Note: the PDK is modified. The flow below ran on ASAP7 with modified .lib files, in which the cells' delays, pin capacitances and power were randomly rescaled. The results are therefore not those of the original ASAP7. The other PDK files (.lef, .gds, wire RC) are unchanged.

**src/rtl/complement_arbiter.sv**
```systemverilog
// complement_arbiter: two requesters share one complement unit (pass / ones' / twos').
// Round-robin grant, valid/ready request handshake, one registered result stage with
// backpressure. Define COMPL_OVF_EN to add the res_ovf output (twos' complement of the
// most-negative operand).
module complement_arbiter #(
    parameter int unsigned WIDTH = 5
) (
    input  logic             clk,
    input  logic             rst,
    input  logic             req0_valid,
    input  logic [WIDTH-1:0] req0_a,
    input  logic [1:0]       req0_op,
    output logic             req0_ready,
    input  logic             req1_valid,
    input  logic [WIDTH-1:0] req1_a,
    input  logic [1:0]       req1_op,
    output logic             req1_ready,
    output logic             res_valid,
    output logic [WIDTH-1:0] res_data,
    output logic             res_id,
    output logic             res_err,
    input  logic             res_ready
`ifdef COMPL_OVF_EN
    ,
    output logic             res_ovf
`endif
);

    typedef enum logic [0:0] {StEmpty, StFull} state_e;

    state_e           state_q, state_d;
    logic             last_grant_q;
    logic [WIDTH-1:0] res_data_q;
    logic             res_id_q;
    logic             res_err_q;

    logic             grant;
    logic             can_accept;
    logic             accept;
    logic [WIDTH-1:0] sel_a;
    logic [1:0]       sel_op;
    logic [WIDTH-1:0] calc_data;
    logic             calc_err;

    // Round-robin grant; the requester that did not win last acceptance wins a tie.
    always_comb begin
        grant = 1'b0;
        if (req0_valid && req1_valid) begin
            grant = ~last_grant_q;
        end else if (req1_valid) begin
            grant = 1'b1;
        end
    end

    // Handshake: the result register can take a new value when empty or being drained.
    always_comb begin
        can_accept = !rst && ((state_q == StEmpty) || res_ready);
        req0_ready = can_accept && req0_valid && (grant == 1'b0);
        req1_ready = can_accept && req1_valid && (grant == 1'b1);
        accept     = req0_ready || req1_ready;
    end

    // Shared complement unit fed by the granted requester.
    always_comb begin
        sel_a     = grant ? req1_a  : req0_a;
        sel_op    = grant ? req1_op : req0_op;
        calc_data = '0;
        calc_err  = 1'b0;
        unique case (sel_op)
            2'd0: calc_data = sel_a;
            2'd1: calc_data = ~sel_a;
            2'd2: calc_data = ~sel_a + WIDTH'(1);
            2'd3: calc_err  = 1'b1;
            default: ;
        endcase
    end

    // Result-register FSM next state.
    always_comb begin
        state_d = state_q;
        unique case (state_q)
            StEmpty: if (accept) state_d = StFull;
            StFull:  if (res_ready && !accept) state_d = StEmpty;
            default: state_d = StEmpty;
        endcase
    end

    // State, priority pointer and result registers.
    always_ff @(posedge clk) begin
        if (rst) begin
            state_q      <= StEmpty;
            last_grant_q <= 1'b1;
            res_data_q   <= '0;
            res_id_q     <= 1'b0;
            res_err_q    <= 1'b0;
        end else begin
            state_q <= state_d;
            if (accept) begin
                last_grant_q <= grant;
                res_data_q   <= calc_data;
                res_id_q     <= grant;
                res_err_q    <= calc_err;
            end
        end
    end

`ifdef COMPL_OVF_EN
    logic res_ovf_q;
    logic calc_ovf;

    // Overflow: negating the most-negative value yields itself.
    always_comb begin
        calc_ovf = (sel_op == 2'd2) && (sel_a == {1'b1, {(WIDTH-1){1'b0}}});
    end

    // Overflow flag travels with the result data.
    always_ff @(posedge clk) begin
        if (rst) begin
            res_ovf_q <= 1'b0;
        end else if (accept) begin
            res_ovf_q <= calc_ovf;
        end
    end

    assign res_ovf = res_ovf_q;
`endif

    assign res_valid = (state_q == StFull);
    assign res_data  = res_data_q;
    assign res_id    = res_id_q;
    assign res_err   = res_err_q;

endmodule

```
**config.mk**
```make
export PLATFORM = asap7
export DESIGN_NAME = complement_arbiter
export DESIGN_NICKNAME = d
export VERILOG_FILES = /design/src/rtl/complement_arbiter.sv
export SDC_FILE = /design/constraint.sdc
export NUM_CORES = 1
export LEC_CHECK = 0
export BC_NLDM_LIB_FILES = /design/modified/asap7sc7p5t_AO_RVT_FF_nldm_211120.lib /design/modified/asap7sc7p5t_INVBUF_RVT_FF_nldm_220122.lib /design/modified/asap7sc7p5t_OA_RVT_FF_nldm_211120.lib /design/modified/asap7sc7p5t_SIMPLE_RVT_FF_nldm_211120.lib /design/modified/asap7sc7p5t_SEQ_RVT_FF_nldm_220123.lib
export BUFFER_PORTS_ARGS = -buffer_cell BUFx2_ASAP7_75t_R
export CAP_MARGIN = 20
export CORE_UTILIZATION = 55
export CORNER = BC
export DETAILED_ROUTE_END_ITERATION = 8
export PLACE_DENSITY = 0.85
export SYNTH_ARGS = -nofsm -noshare
export SYNTH_HDL_FRONTEND = slang
export SYNTH_SLANG_ARGS = --single-unit
```
**constraint.sdc**
```tcl
# times in ps, capacitances in fF
create_clock -name clk -period 540 [get_ports clk]
set_input_delay 108 -clock clk [delete_from_list [all_inputs] [get_ports clk]]
set_output_delay 108 -clock clk [all_outputs]
set_load 2 [all_outputs]
```
**asap7_excerpts/config.mk**
```make
# Excerpt of asap7/config.mk
# The design's config.mk overrides what is set with ?=.
export DONT_USE_CELLS          = *x1p*_ASAP7* *xp*_ASAP7*
export DONT_USE_CELLS          += SDF* ICG*
export MIN_ROUTING_LAYER       ?= M2
export MIN_CLK_ROUTING_LAYER   ?= M4
export MAX_ROUTING_LAYER       ?= M7
```
**asap7_excerpts/tech.lef**
```lef
# Excerpt of asap7/lef/asap7_tech_1x_201209.lef
LAYER M2
  TYPE ROUTING ;
  DIRECTION HORIZONTAL ;
  WIDTH 0.018 ;
  PITCH 0.045 0.036 ;
END M2
LAYER M3
  TYPE ROUTING ;
  DIRECTION VERTICAL ;
  PITCH 0.036 ;
  WIDTH 0.018 ;
END M3
LAYER M4
  TYPE ROUTING ;
  DIRECTION HORIZONTAL ;
  PITCH 0.048 ;
  WIDTH 0.024 ;
END M4
LAYER M5
  TYPE ROUTING ;
  DIRECTION VERTICAL ;
  PITCH 0.048 ;
  WIDTH 0.024 ;
END M5
LAYER M6
  TYPE ROUTING ;
  DIRECTION HORIZONTAL ;
  PITCH 0.064 ;
  WIDTH 0.032 ;
END M6
LAYER M7
  TYPE ROUTING ;
  DIRECTION VERTICAL ;
  PITCH 0.064 ;
  WIDTH 0.032 ;
  TYPE ROUTING ;
  DIRECTION VERTICAL ;
END M7
# Excerpt of asap7/lef/asap7sc7p5t_28_R_1x_220121a.lef
SITE asap7sc7p5t
  CLASS CORE ;
  SIZE 0.054 BY 0.270 ;
END asap7sc7p5t
```
**asap7_excerpts/setRC.tcl**
```tcl
# Excerpt of asap7/setRC.tcl
# kohm/um and fF/um, for estimates until the routed wires are extracted.
set_layer_rc -layer M2 -resistance 4.62311E-02 -capacitance 1.84542E-01
set_layer_rc -layer M3 -resistance 3.63251E-02 -capacitance 1.53955E-01
set_layer_rc -layer M4 -resistance 2.03083E-02 -capacitance 1.89434E-01
set_layer_rc -layer M5 -resistance 1.93005E-02 -capacitance 1.71593E-01
set_layer_rc -layer M6 -resistance 1.18619E-02 -capacitance 1.76146E-01
set_layer_rc -layer M7 -resistance 1.25311E-02 -capacitance 1.47030E-01
set_wire_rc -signal -resistance 3.23151E-02 -capacitance 1.73323E-01
set_wire_rc -clock -resistance 5.13971E-02 -capacitance 1.44549E-01
```
**asap7_excerpts/modified/cells.lib**
```liberty
/* modified .lib: these are not the original PDK's values */
/* Excerpt of the modified library that the flow read. It holds, for a selection of cell families,
   the type with the most total area after synthesis (run 1). It also covers part of the worst setup
   path after layout (run 1). Some of that path's arcs have their delay table, with only the index
   points near the path's slews and loads. The other tables are samples, cut to their first index
   points. Units and nominal conditions, the same in each file, are given once. Everything else is
   left out. */
/* /design/modified/asap7sc7p5t_AO_RVT_FF_nldm_211120.lib (modified) */
library (asap7sc7p5t_AO_RVT_FF_nldm_211120) {
  delay_model : table_lookup;
  capacitive_load_unit (1,ff);
  leakage_power_unit : "1pW";
  time_unit : "1ps";
  voltage_unit : "1V";
  input_threshold_pct_fall : 50;
  input_threshold_pct_rise : 50;
  nom_voltage : 0.77;
  output_threshold_pct_fall : 50;
  output_threshold_pct_rise : 50;
  slew_lower_threshold_pct_fall : 10;
  slew_lower_threshold_pct_rise : 10;
  slew_upper_threshold_pct_fall : 90;
  slew_upper_threshold_pct_rise : 90;
  lu_table_template (delay_template_7x7_x1) {
    variable_1 : input_net_transition;
    variable_2 : total_output_net_capacitance;
  }
  power_lut_template (power_template_7x7_x1) {
    variable_1 : input_transition_time;
    variable_2 : total_output_net_capacitance;
  }
  cell (AO21x1_ASAP7_75t_R) {
    area : 0.08748;
    leakage_power () {
      value : 40.1874;
    }
    pin (Y) {
      direction : output;
      function : "(A1 * A2) + (B)";
      timing () {
        related_pin : "A1";
        timing_sense : positive_unate;
        timing_type : combinational;
        cell_rise (delay_template_7x7_x1) {
          index_1 ("5, 10");
          index_2 ("0.72, 1.44");
          values ( \
            "13.9052, 16.4704", \
            "14.8953, 17.4647" \
          );
        }
      }
      internal_power () {
        related_pin : "B";
        when : "(!A1 * !A2)";
        rise_power (power_template_7x7_x1) {
          index_1 ("5, 10, 20");
          index_2 ("0.72, 1.44, 2.88");
          values ( \
            "0.0859485, 0.0899919, 0.0934984", \
            "0.0818216, 0.0851488, 0.0887782", \
            "0.0794052, 0.0824212, 0.0862541" \
          );
        }
      }
    }
    pin (A1) {
      direction : input;
      capacitance : 0.440206;
    }
    pin (A2) {
      direction : input;
      capacitance : 0.450263;
    }
    pin (B) {
      direction : input;
      capacitance : 0.450469;
    }
  }
}
/* /design/modified/asap7sc7p5t_INVBUF_RVT_FF_nldm_220122.lib (modified) */
library (asap7sc7p5t_INVBUF_RVT_FF_nldm_211120) {
  lu_table_template (delay_template_7x7_x1) {
    variable_1 : input_net_transition;
    variable_2 : total_output_net_capacitance;
  }
  cell (BUFx2_ASAP7_75t_R) {
    area : 0.0729;
    pin (Y) {
      direction : output;
      function : "A";
      timing () {
        related_pin : "A";
        timing_sense : positive_unate;
        timing_type : combinational;
        cell_rise (delay_template_7x7_x1) {
          index_1 ("5, 10, 20");
          index_2 ("1.44, 2.88, 5.76");
          values ( \
            "21.8161, 25.7479, 32.7197", \
            "24.4375, 28.3592, 35.3353", \
            "29.0831, 32.9803, 39.9388" \
          );
        }
      }
    }
    pin (A) {
      direction : input;
      capacitance : 0.484715;
    }
  }
  cell (BUFx6f_ASAP7_75t_R) {
    area : 0.1458;
    leakage_power () {
      value : 174.823;
    }
    pin (Y) {
      direction : output;
      function : "A";
    }
    pin (A) {
      direction : input;
      capacitance : 1.11985;
    }
  }
  cell (INVx1_ASAP7_75t_R) {
    area : 0.04374;
    leakage_power () {
      value : 30.0069;
    }
    pin (Y) {
      direction : output;
      function : "!A";
      timing () {
        related_pin : "A";
        timing_sense : negative_unate;
        timing_type : combinational;
        cell_rise (delay_template_7x7_x1) {
          index_1 ("5, 10");
          index_2 ("0.72, 1.44");
          values ( \
            "6.79544, 9.37931", \
            "8.72925, 11.5796" \
          );
        }
      }
    }
    pin (A) {
      direction : input;
      capacitance : 0.711065;
    }
  }
}
/* /design/modified/asap7sc7p5t_OA_RVT_FF_nldm_211120.lib (modified) */
library (asap7sc7p5t_OA_RVT_FF_nldm_211120) {
  lu_table_template (delay_template_7x7_x1) {
    variable_1 : input_net_transition;
    variable_2 : total_output_net_capacitance;
  }
  power_lut_template (power_template_7x7_x1) {
    variable_1 : input_transition_time;
    variable_2 : total_output_net_capacitance;
  }
  cell (OA211x2_ASAP7_75t_R) {
    area : 0.11664;
    leakage_power () {
      value : 63.7246;
    }
    pin (Y) {
      direction : output;
      function : "(A1 * B * C) + (A2 * B * C)";
      internal_power () {
        related_pin : "C";
        when : "(!A1 * A2 * B)";
        rise_power (power_template_7x7_x1) {
          index_1 ("5, 10");
          index_2 ("1.44, 2.88");
          values ( \
            "0.22494, 0.23082", \
            "0.222854, 0.228535" \
          );
        }
      }
    }
    pin (A1) {
      direction : input;
      capacitance : 0.416698;
    }
    pin (A2) {
      direction : input;
      capacitance : 0.439223;
    }
    pin (B) {
      direction : input;
      capacitance : 0.336503;
    }
    pin (C) {
      direction : input;
      capacitance : 0.344391;
    }
  }
  cell (OAI21x1_ASAP7_75t_R) {
    area : 0.11664;
    pin (Y) {
      direction : output;
      function : "(!A1 * !A2) + (!B)";
      timing () {
        related_pin : "A1";
        timing_sense : negative_unate;
        timing_type : combinational;
        cell_rise (delay_template_7x7_x1) {
          index_1 ("80, 160, 320");
          index_2 ("5.76, 11.52");
          values ( \
            "70.2837, 99.6683", \
            "93.1954, 132.03", \
            "125.201, 175.797" \
          );
        }
      }
    }
    pin (A1) {
      direction : input;
      capacitance : 0.954192;
    }
    pin (A2) {
      direction : input;
      capacitance : 0.830768;
    }
    pin (B) {
      direction : input;
      capacitance : 1.06175;
    }
  }
}
/* /design/modified/asap7sc7p5t_SIMPLE_RVT_FF_nldm_211120.lib (modified) */
library (asap7sc7p5t_SIMPLE_RVT_FF_nldm_250407) {
  lu_table_template (delay_template_7x7) {
    variable_1 : input_net_transition;
    variable_2 : total_output_net_capacitance;
  }
  cell (AND2x2_ASAP7_75t_R) {
    area : 0.08748;
    cell_leakage_power : 68.5421;
    leakage_power () {
      value : 68.5421;
    }
    pin (Y) {
      direction : output;
      function : "(A * B)";
    }
    pin (A) {
      direction : input;
      capacitance : 0.407179;
    }
    pin (B) {
      direction : input;
      capacitance : 0.415448;
    }
  }
  cell (AND3x1_ASAP7_75t_R) {
    area : 0.08748;
    pin (Y) {
      direction : output;
      function : "(A * B * C)";
      timing () {
        related_pin : "B";
        timing_sense : positive_unate;
        timing_type : combinational;
        cell_rise (delay_template_7x7) {
          index_1 ("40, 80, 160");
          index_2 ("0.72, 1.44");
          values ( \
            "35.6472, 39.9382", \
            "41.972, 46.3482", \
            "50.836, 55.4966" \
          );
        }
      }
    }
    pin (A) {
      direction : input;
      capacitance : 0.470392;
    }
    pin (B) {
      direction : input;
      capacitance : 0.440962;
    }
    pin (C) {
      direction : input;
      capacitance : 0.4647;
    }
  }
  cell (NAND2x1_ASAP7_75t_R) {
    area : 0.08748;
    cell_leakage_power : 35.0509;
    leakage_power () {
      value : 35.0509;
    }
    pin (Y) {
      direction : output;
      function : "(!A) + (!B)";
      timing () {
        related_pin : "A";
        timing_sense : negative_unate;
        timing_type : combinational;
        cell_rise (delay_template_7x7) {
          index_1 ("5, 10");
          index_2 ("0.72, 1.44");
          values ( \
            "13.0283, 16.3921", \
            "15.7819, 19.1658" \
          );
        }
      }
    }
    pin (A) {
      direction : input;
      capacitance : 1.00345;
    }
    pin (B) {
      direction : input;
      capacitance : 1.00491;
    }
  }
  cell (NOR3x1_ASAP7_75t_R) {
    area : 0.16038;
    cell_leakage_power : 37.3348;
    leakage_power () {
      value : 37.3348;
    }
    pin (Y) {
      direction : output;
      function : "(!A * !B * !C)";
      timing () {
        related_pin : "A";
        timing_sense : negative_unate;
        timing_type : combinational;
        cell_rise (delay_template_7x7) {
          index_1 ("5, 10");
          index_2 ("0.72, 1.44, 2.88");
          values ( \
            "12.2468, 16.0148, 23.2587", \
            "14.7341, 18.5526, 25.8168" \
          );
        }
      }
    }
    pin (A) {
      direction : input;
      capacitance : 1.29171;
    }
    pin (B) {
      direction : input;
      capacitance : 1.25684;
    }
    pin (C) {
      direction : input;
      capacitance : 1.22148;
    }
  }
  cell (OR3x1_ASAP7_75t_R) {
    area : 0.08748;
    cell_leakage_power : 52.4208;
    leakage_power () {
      value : 52.4208;
    }
    pin (Y) {
      direction : output;
      function : "(A) + (B) + (C)";
      timing () {
        related_pin : "A";
        timing_sense : positive_unate;
        timing_type : combinational;
        cell_rise (delay_template_7x7) {
          index_1 ("5, 10, 20");
          index_2 ("0.72, 1.44, 2.88");
          values ( \
            "11.3835, 13.7554, 18.201", \
            "12.9871, 15.362, 19.8162", \
            "15.1775, 17.5866, 22.1017" \
          );
        }
      }
    }
    pin (A) {
      direction : input;
      capacitance : 0.660232;
    }
    pin (B) {
      direction : input;
      capacitance : 0.619319;
    }
    pin (C) {
      direction : input;
      capacitance : 0.652731;
    }
  }
}
/* /design/modified/asap7sc7p5t_SEQ_RVT_FF_nldm_220123.lib (modified) */
library (asap7sc7p5t_SEQ_RVT_FF_nldm_220123) {
  lu_table_template (delay_template_7x7) {
    variable_1 : input_net_transition;
    variable_2 : total_output_net_capacitance;
  }
  power_lut_template (passive_power_template_7x1) {
    variable_1 : input_transition_time;
  }
  cell (DFFHQNx1_ASAP7_75t_R) {
    area : 0.2916;
    leakage_power () {
      value : 125.079;
    }
    pin (QN) {
      direction : output;
      function : "IQN";
      timing () {
        related_pin : "CLK";
        timing_sense : non_unate;
        timing_type : rising_edge;
        cell_fall (delay_template_7x7) {
          index_1 ("10, 20, 40");
          index_2 ("2.88, 5.76, 11.52");
          values ( \
            "84.8971, 102.349, 131.432", \
            "90.2357, 107.694, 136.836", \
            "97.9579, 115.415, 144.538" \
          );
        }
      }
    }
    pin (CLK) {
      direction : input;
      capacitance : 0.433268;
      internal_power () {
        when : "(!D * !QN)";
        fall_power (passive_power_template_7x1) {
          index_1 ("5, 10");
          values ( \
            "0.554753, 0.550275" \
          );
        }
      }
    }
    pin (D) {
      direction : input;
      capacitance : 0.51572;
    }
    ff (IQN,IQNN) {
      clocked_on : "CLK";
      next_state : "!D";
    }
  }
}
```
(results with the modified .lib)
# After elaboration in Yosys (flattened, before gate mapping)
# Index checks and enable logic that the tools add are counted.
# totals
regBits	9
output_inout_bits	10
wordCells	34
# op_classes
add_sub_neg	1
n_eq_ne	3
mux	9
bitwise	4
n_reduce_logical	12
# ops
operator	n
one-hot mux 5 bit (3 select lines)	1
logical AND 1 bit	7
adder 5 x 1 -> 5 bit, second input constant	1
2-to-1 mux 1 bit	5
2-to-1 mux 5 bit	1
inverter 5 bit	1
equality test 2 bit, second input constant	2
inverter 1 bit	3
equality test 2 x 1 -> 1 bit, second input constant	1
zero test 1 bit	2
zero test 2 bit	1
logical OR 1 bit	2
2-to-1 mux 2 bit	1
one-hot mux 1 bit (2 select lines)	1

# Longest topological paths before layout
# Gate-level depths: netlist (run 1).
# logic_depth
word_depth	10
mapped_depth	8

# Least setup slack after synthesis (run 1)
# OpenSTA, ideal clock, no wires.
# synth_path
path_type	input to register
start	input req1_valid
end	register res_data_q[4] (netlist: res_data[4])
arrival_time_ps	313.3
setup_slack_ps	196.7
cell_stages	8
path_buffers	3
cell_sequence	BUFx6f -> OA211x2 -> AO21x1 -> BUFx3 -> NAND2x1 -> AO21x1 -> OA211x2 -> BUFx3
# synth_between
elab_chain_cells	6
word_cells_on_any_way	16
# synth_lines
item	line_no	source
start, declared	14	input logic req1_valid,
2-to-1 mux 1 bit / logical AND 1 bit (equally long branches)	50, 48	
2-to-1 mux 1 bit	48	if (req0_valid && req1_valid) begin
2-to-1 mux 5 bit	65	sel_a = grant ? req1_a : req0_a;
inverter 5 bit	71, 72	
adder 5 x 1 -> 5 bit	72	2'd2: calc_data = ~sel_a + WIDTH'(1);
one-hot mux 5 bit (3 select lines)	69	unique case (sel_op)
end signal, assigned	100	res_data_q <= calc_data;
end, declared	33	logic [WIDTH-1:0] res_data_q;
# Several ways; a longest one is shown, not always the timed one.
# A chain may end at the register's enable or synchronous reset.

# Worst setup path in the final report (run 1)
# layout_path
start	register last_grant_q
end	output req0_ready
# layout_between
elab_chain_cells	4
# layout_lines
item	line_no	source
start, declared	32	logic last_grant_q;
start signal, assigned	99	last_grant_q <= grant;
inverter 1 bit	49	grant = ~last_grant_q;
2-to-1 mux 1 bit	48	
inverter 1 bit	58	req0_ready = can_accept && req0_valid && (grant == 1'b0);
logical AND 1 bit	58	
end, declared	13	output logic req0_ready,
# Every way passes these cells.

# The excerpt's cells in the synthesized netlist (run 1)
# synth_cells_by_type
cell_type	n	area_um2
DFFHQNx1	9	2.624
OA211x2	12	1.400
AO21x1	8	0.700
INVx1	11	0.481
NOR3x1	3	0.481
AND2x2	5	0.437
BUFx6f	3	0.437
OAI21x1	3	0.350
OR3x1	4	0.350
AND3x1	3	0.262
NAND2x1	2	0.175
BUFx2	1	0.073
other types (13)	31	3.791
all cells	95	11.562

# Cell delays on the worst setup path of the routed design (run 1)
# Loads are pin plus wire capacitance. Wire resistance can move a delay away from a plain table lookup.
# layout_launch
path_type	register to output
launch_clock_arrival_ps	47.4
# layout_path_arcs
cell_type	arc	edge_in_out	wire_delay_in_ps	input_slew_ps	load_fF	arc_delay_ps
DFFHQNx1	CLK -> QN	rise -> fall	0.0	19.2	6.63	111.2
OAI21x1	A1 -> Y	fall -> rise	1.1	86.4	10.21	94.8
AND3x1	B -> Y	rise -> rise	0.4	135.9	0.51	46.8
BUFx2	A -> Y	rise -> rise	0.0	16.1	2.16	29.1
# layout_path_end
arrival_time_ps	331.1
required_time_ps	432.0
setup_slack_ps	100.9

(results with the modified .lib)
==> impl_metrics.tcl, run 1 <==
set metrics [dict create \
    yosys.cell_types.count 25 \
    initial_core_util_pct 59.00 \
    synthAdderAreaFrac_pct 0 \
    slowest_delay_ps 111 \
    grt_pass1_wl_um 355 \
    io_buffers 28 \
    endpoint_kind "output port" \
    insertion_delay_ps 47 \
    relSlewSlack_pct 57.50 \
    maxCapViolCount 0 \
    setup_violations 0 \
    synthSimpleGateAreaFrac_pct 22.19 \
    syn_area_per_cell_um2 0.1217 \
    drv_slew 0 \
    fin_total_pwr_mw 0.06128 \
    slowest_stage "DFFHQNx1" \
    outcome "finished clean" \
    netlist_instances 95 \
    diodes 0 \
    firstDrtPassIters 2 \
    clkSinkCount 9 \
    cts-resized-gates 0 \
    drt_iter0_drc 18 \
    wl_per_cell_um 1.329 \
    nets 140 \
    cts_buffers 3 \
    syn_area_um2 11.56 \
    rsz0062_at_grt "false" \
    tightest_slew_ps 136.0 \
    viasPerCell 5.941 \
    synthTopCellsByArea "DFFHQNx1 23%, OA211x2 12%, OA21x2 6.2%, AO21x1 6.1%, AOI211x1 6.1%" \
    min_period_ps 439.1 \
    holdCritPathClass "register to register" \
    place_hpwl_um 177.2 \
    clk_pin_slew_ps 19 \
    chipHeight_um 6.584 \
    fp.dieW_um 6.584 \
    grt_util_all_layers_pct 6.226 \
    critPathMaxFanout 14 \
    cp_cell_sequence "OAI21x1 -> AND3x1 -> BUFx2" \
    fill_cells 119 \
    p_leak_nw 5.319 \
    synth-seq-cells 9 \
    drc_errors 0 \
    power_density_nw_per_um2 4360 \
    cp.arrival_ps 331 \
    grt_max_degree 15 \
    synth_seq_area_share_pct 22.70 \
    peakVddDrop_uv 1560 \
    final.setup.tns_ps 0 \
    finalCritPeriodShare_pct 81.32 \
    drive_above_1_share_pct 53.33 \
    cp-start-kind "register" \
    ant_nets 0 \
    rows 16 \
    core_area_um2 19.60 \
    io_pins 29 \
    wl_um 202 \
    gr-usage-m4_pct 2.772 \
    synth_comb_area_leader "compound AO/OA/AOI/OAI gates" \
    cts_setup_buffers 0 \
    htreeDepth 1 \
    synth-compound-area-share_pct 43.51 \
    regArea_um2 2.624 \
    final_cell_mix "32 x BUFx2, 12 x OA211x2, 11 x INVx1" \
    grt-ovfl-total 0 \
    syn_to_final_growth_pct 21.56 \
    fmax_mhz 2277 \
    finalHoldViolCount 0 \
    syn-num-nets 114 \
    final_common_cell "BUFx2" \
    postCtsHoldBufs 0 \
    die-area_um2 43.35 \
    synth_top_cell_by_area "DFFHQNx1" \
    clk_path_buf_depth 2 \
    first_global_vias 914 \
    routabilityCongestion 0.4909 \
    critPathKind "register to output port" \
    use_m3_pct 12.20 \
    m2_usage_pct 12.30 \
    multi_input_area_um2 7.596 \
    synth_xor_area_share_pct 0 \
    finClkSkew_ps 1.758 \
    cts_root_buffer "BUFx2" \
    top_usage_layer "M2" \
    num_vias 903 \
    yosysTopAreaCellShare_pct 22.70 \
    tritoncts "built" \
    critPathRequiredTime_ps 432 \
    yosysWarnings 1 \
]
## through the flow
stage | utilization [%] | instances | hold slack (ps) | cell area [um^2] | setup WS, ps
2_1_floorplan | - | 95 | 65.70 | 11.56 | 196.7
3_3_place_gp | 70.24 | 148 | 68.62 | 13.76 | 148.1
3_5_place_dp | 70.24 | 148 | 68.89 | 13.76 | 145.7
4_1_cts | 71.73 | 152 | 69.17 | 14.06 | 103.8
5_1_grt | 71.73 | 152 | 68.93 | 14.06 | 88.41
6_report | 71.73 | 152 | 69.37 | 14.06 | 100.9
## area by class of cell
type                    count  area share [%]
clock buffers               4           2.075
inverters                  12           4.046
multi-input cells          67           54.05
flip-flops and latches      9           18.67
well taps                  32           6.639
repair buffers             28           14.52
## worst paths after layout
check / end / cells after the start / start / slack (ps)
max reg2reg: res_data[2]$_SDFFE_PP0P_ / 5 / last_grant_q$_SDFFE_PP1P_ / 167
min reg2reg: res_data[0]$_SDFFE_PP0P_ / 1 / res_data[0]$_SDFFE_PP0P_ / 69
min: res_data[0]$_SDFFE_PP0P_ / 1 / res_data[0]$_SDFFE_PP0P_ / 69
max: req0_ready / 3 / last_grant_q$_SDFFE_PP1P_ / 101
## report_power, final
group	switching, mW	internal (mW)
Clock	0.00731	0.00550
Combinational	0.0136	0.0119
Sequential	0.00175	0.0212
Total	0.0227	0.0386
## worst max-delay path, delay by kind of cell, from the launching register on
family / cells / cell delay (ps)
DFF: 1 / 111
and+or+nand+nor: 1 / 47
buffers and inverters: 1 / 29
AOI/OAI and AO/OA: 1 / 95
## synth_stat cells, drive strengths merged
cell and instances:
INV 12, OA211 12, AO21 9, DFFHQN 9, BUF 7, OA21 7
AOI21 6, AND2 5, OR3 5, AND3 4, AOI211 4, NOR2 4
NOR3 3, OAI21 3, NAND2 2, OA31 1, OAI22 1, OR2 1
## cells by family after synthesis
kind of cell	Yosys count
buf+inv	19
simple gates	24
compound gates	43
flops	9
## state kept, by name, summed over array words and instances, names as in the netlist
name and count:
res_data 5, res_id 1, last_grant_q 1, res_valid 1, res_err 1
## routing by layer
layer,part of all wire (%),wire [um]
M6,0,0
M4,9.4,19
M7,0,0
M3,48,97
M5,5.4,11
M2,37,74
Power figures use the tool's default switching activity.
==> run 2, diff against run 1 <==
Settings changed: CORE_UTILIZATION 55 to 46, PLACE_DENSITY 0.85 to 0.77.
Clock period 540 ps to 380 ps, I/O delays scaled along.
(results with the modified .lib)
==> impl_metrics.tcl, run 2 (same netlist as run 1, synthesis figures left out) <==
set metrics [dict create \
    outcome "finished clean" \
    final_cell_mix "32 x BUFx2, 12 x OA211x2, 11 x INVx1" \
    setup_violations 0 \
    drive_above_1_share_pct 53.72 \
    nets 141 \
    fill_cells 150 \
    syn_to_final_growth_pct 23.33 \
    chipHeight_um 7.013 \
    switching_power_mw 0.03190 \
    r2r_start "last_grant_q$_SDFFE_PP1P_" \
    place_hpwl_um 189.8 \
    diodes 0 \
    swShare_pct 36.68 \
    cts_buffers 3 \
    slowest_stage "DFFHQNx1" \
    crit_top_cell "NOR2x2" \
    relSlewSlack_pct 63.20 \
    min_period_ps 354.6 \
    grt_util_all_layers_pct 5.658 \
    io_pins 29 \
    cp-start-kind "register" \
    firstDrtPassIters 2 \
    drt_iter0_drc 15 \
    gr-usage-m4_pct 1.938 \
    maxCapViolCount 0 \
    holdCritPathClass "input port to register" \
    viasPerCell 5.720 \
    grt-ovfl-total 0 \
    endpoint_kind "output port" \
    cts_setup_buffers 0 \
    core_area_um2 24.14 \
    rows 18 \
    layout_setup_ws_ps 25.39 \
    wl_um 212 \
    worstReg2RegEnd "res_data[2]$_SDFFE_PP0P_" \
    cts_root_buffer "BUFx2" \
    cp-startpoint "res_valid$_SDFF_PP0_" \
    fmax_mhz 2820 \
    use_m3_pct 11.30 \
    cpLargestDelayFamily "simple AND/OR/NAND/NOR gates" \
    drv_slew 0 \
    fp.dieW_um 7.013 \
    fin_area_um2 14.26 \
    clk_pin_slew_ps 19 \
    cp.depth 4 \
    fin_total_pwr_mw 0.08695 \
    first_global_vias 859 \
    finClkSkew_ps 1.866 \
    r2r_slack_ps 56 \
    clk_path_buf_depth 2 \
    holdWs_ps 38.66 \
    placed_cell_area_um2 13.97 \
    largest_reg_flops 5 \
    endpoint "req0_ready" \
    io_buffers 28 \
    num_vias 898 \
    p_clk_share_pct 20.7 \
    pre_cts_ws_ps 24.58 \
    critPathRequiredTime_ps 304 \
    cp_cell_sequence "NOR2x2 -> NOR2x2 -> AND3x1 -> BUFx2" \
    tritoncts "built" \
    top_usage_layer "M2" \
    slowest_delay_ps 95 \
    power_density_nw_per_um2 6098 \
    ff2ff_path_depth 6 \
    wl_per_cell_um 1.350 \
    insertion_delay_ps 47 \
    tightest_slew_ps 117.8 \
    cts-resized-gates 0 \
    grt_pass1_wl_um 370 \
    critPathMaxFanout 4 \
    final_common_cell "BUFx2" \
    routabilityCongestion 0.4862 \
    postCtsHoldBufs 0 \
    die-area_um2 49.18 \
    rsz0062_at_grt "false" \
    timing.critical_path.buf_inv 1 \
    grt_max_degree 15 \
    peakVddDrop_uv 2312 \
    clkSinkCount 9 \
    m2_usage_pct 12.11 \
    pwr-share-comb_pct 42.4 \
    drc_errors 0 \
    initial_core_util_pct 47.89 \
    p_leak_nw 5.364 \
    sequentialPowerShare_pct 36.9 \
    htreeDepth 1 \
    ant_nets 0 \
    cp.arrival_ps 279 \
    final.setup.tns_ps 0 \
    critPathKind "register to output port" \
    p_int_mw 0.05505 \
    finalHoldViolCount 0 \
    finalCritPeriodShare_pct 93.32 \
]
[run 2: worst register-to-register path: stages (launching register included)]
cell and delay, ps:
DFFHQNx1 82, BUFx3 44, OA211x2 45, AO21x1 34
NAND2x1 29, OA211x2 38, OA31x2 35
[run 2: worst min path at each step]
stage | startpoint | slack [ps] | cells after the start | to
floorplan | rst | 63 | 1 | res_data[0]$_SDFFE_PP0P_
global placement | res_data[0]$_SDFFE_PP0P_ | 69 | 1 | res_data[0]$_SDFFE_PP0P_
detailed placement | res_data[0]$_SDFFE_PP0P_ | 70 | 1 | res_data[0]$_SDFFE_PP0P_
CTS | rst | 38 | 2 | res_data[0]$_SDFFE_PP0P_
global route | rst | 40 | 2 | res_data[0]$_SDFFE_PP0P_
finish | rst | 39 | 2 | res_data[0]$_SDFFE_PP0P_
[run 2: power groups by stage]
stage | combinational [mW] | sequential, mW | clock, mW
floorplan | 0.0302 | 0.0327 | 0
global placement | 0.0367 | 0.0330 | 0
detailed placement | 0.0372 | 0.0330 | 0
CTS | 0.0372 | 0.0321 | 0.0182
global route | 0.0392 | 0.0322 | 0.0193
finish | 0.0369 | 0.0321 | 0.0180
[run 2: layer usage]
metal	wire (um)	part of all wire, %
M6	0	0
M2	84	40
M3	100	47
M7	0	0
M5	10	4.7
M4	16	7.5
[run 2: area by class of cell]
class,count,area [um^2],area share (%)
multi-input cells,67,7.596,53.27
well taps,36,1.050,7.362
clock buffers,4,0.2916,2.045
repair buffers,29,2.129,14.93
flip-flops and latches,9,2.624,18.40
inverters,12,0.5686,3.988
[run 2: through the flow]
step           utilization, %  std cells
4_1_cts                 59.06        157
3_3_place_gp            57.85        153
5_1_grt                 59.06        157
6_report                59.06        157
3_5_place_dp            57.85        153
2_1_floorplan               -         95
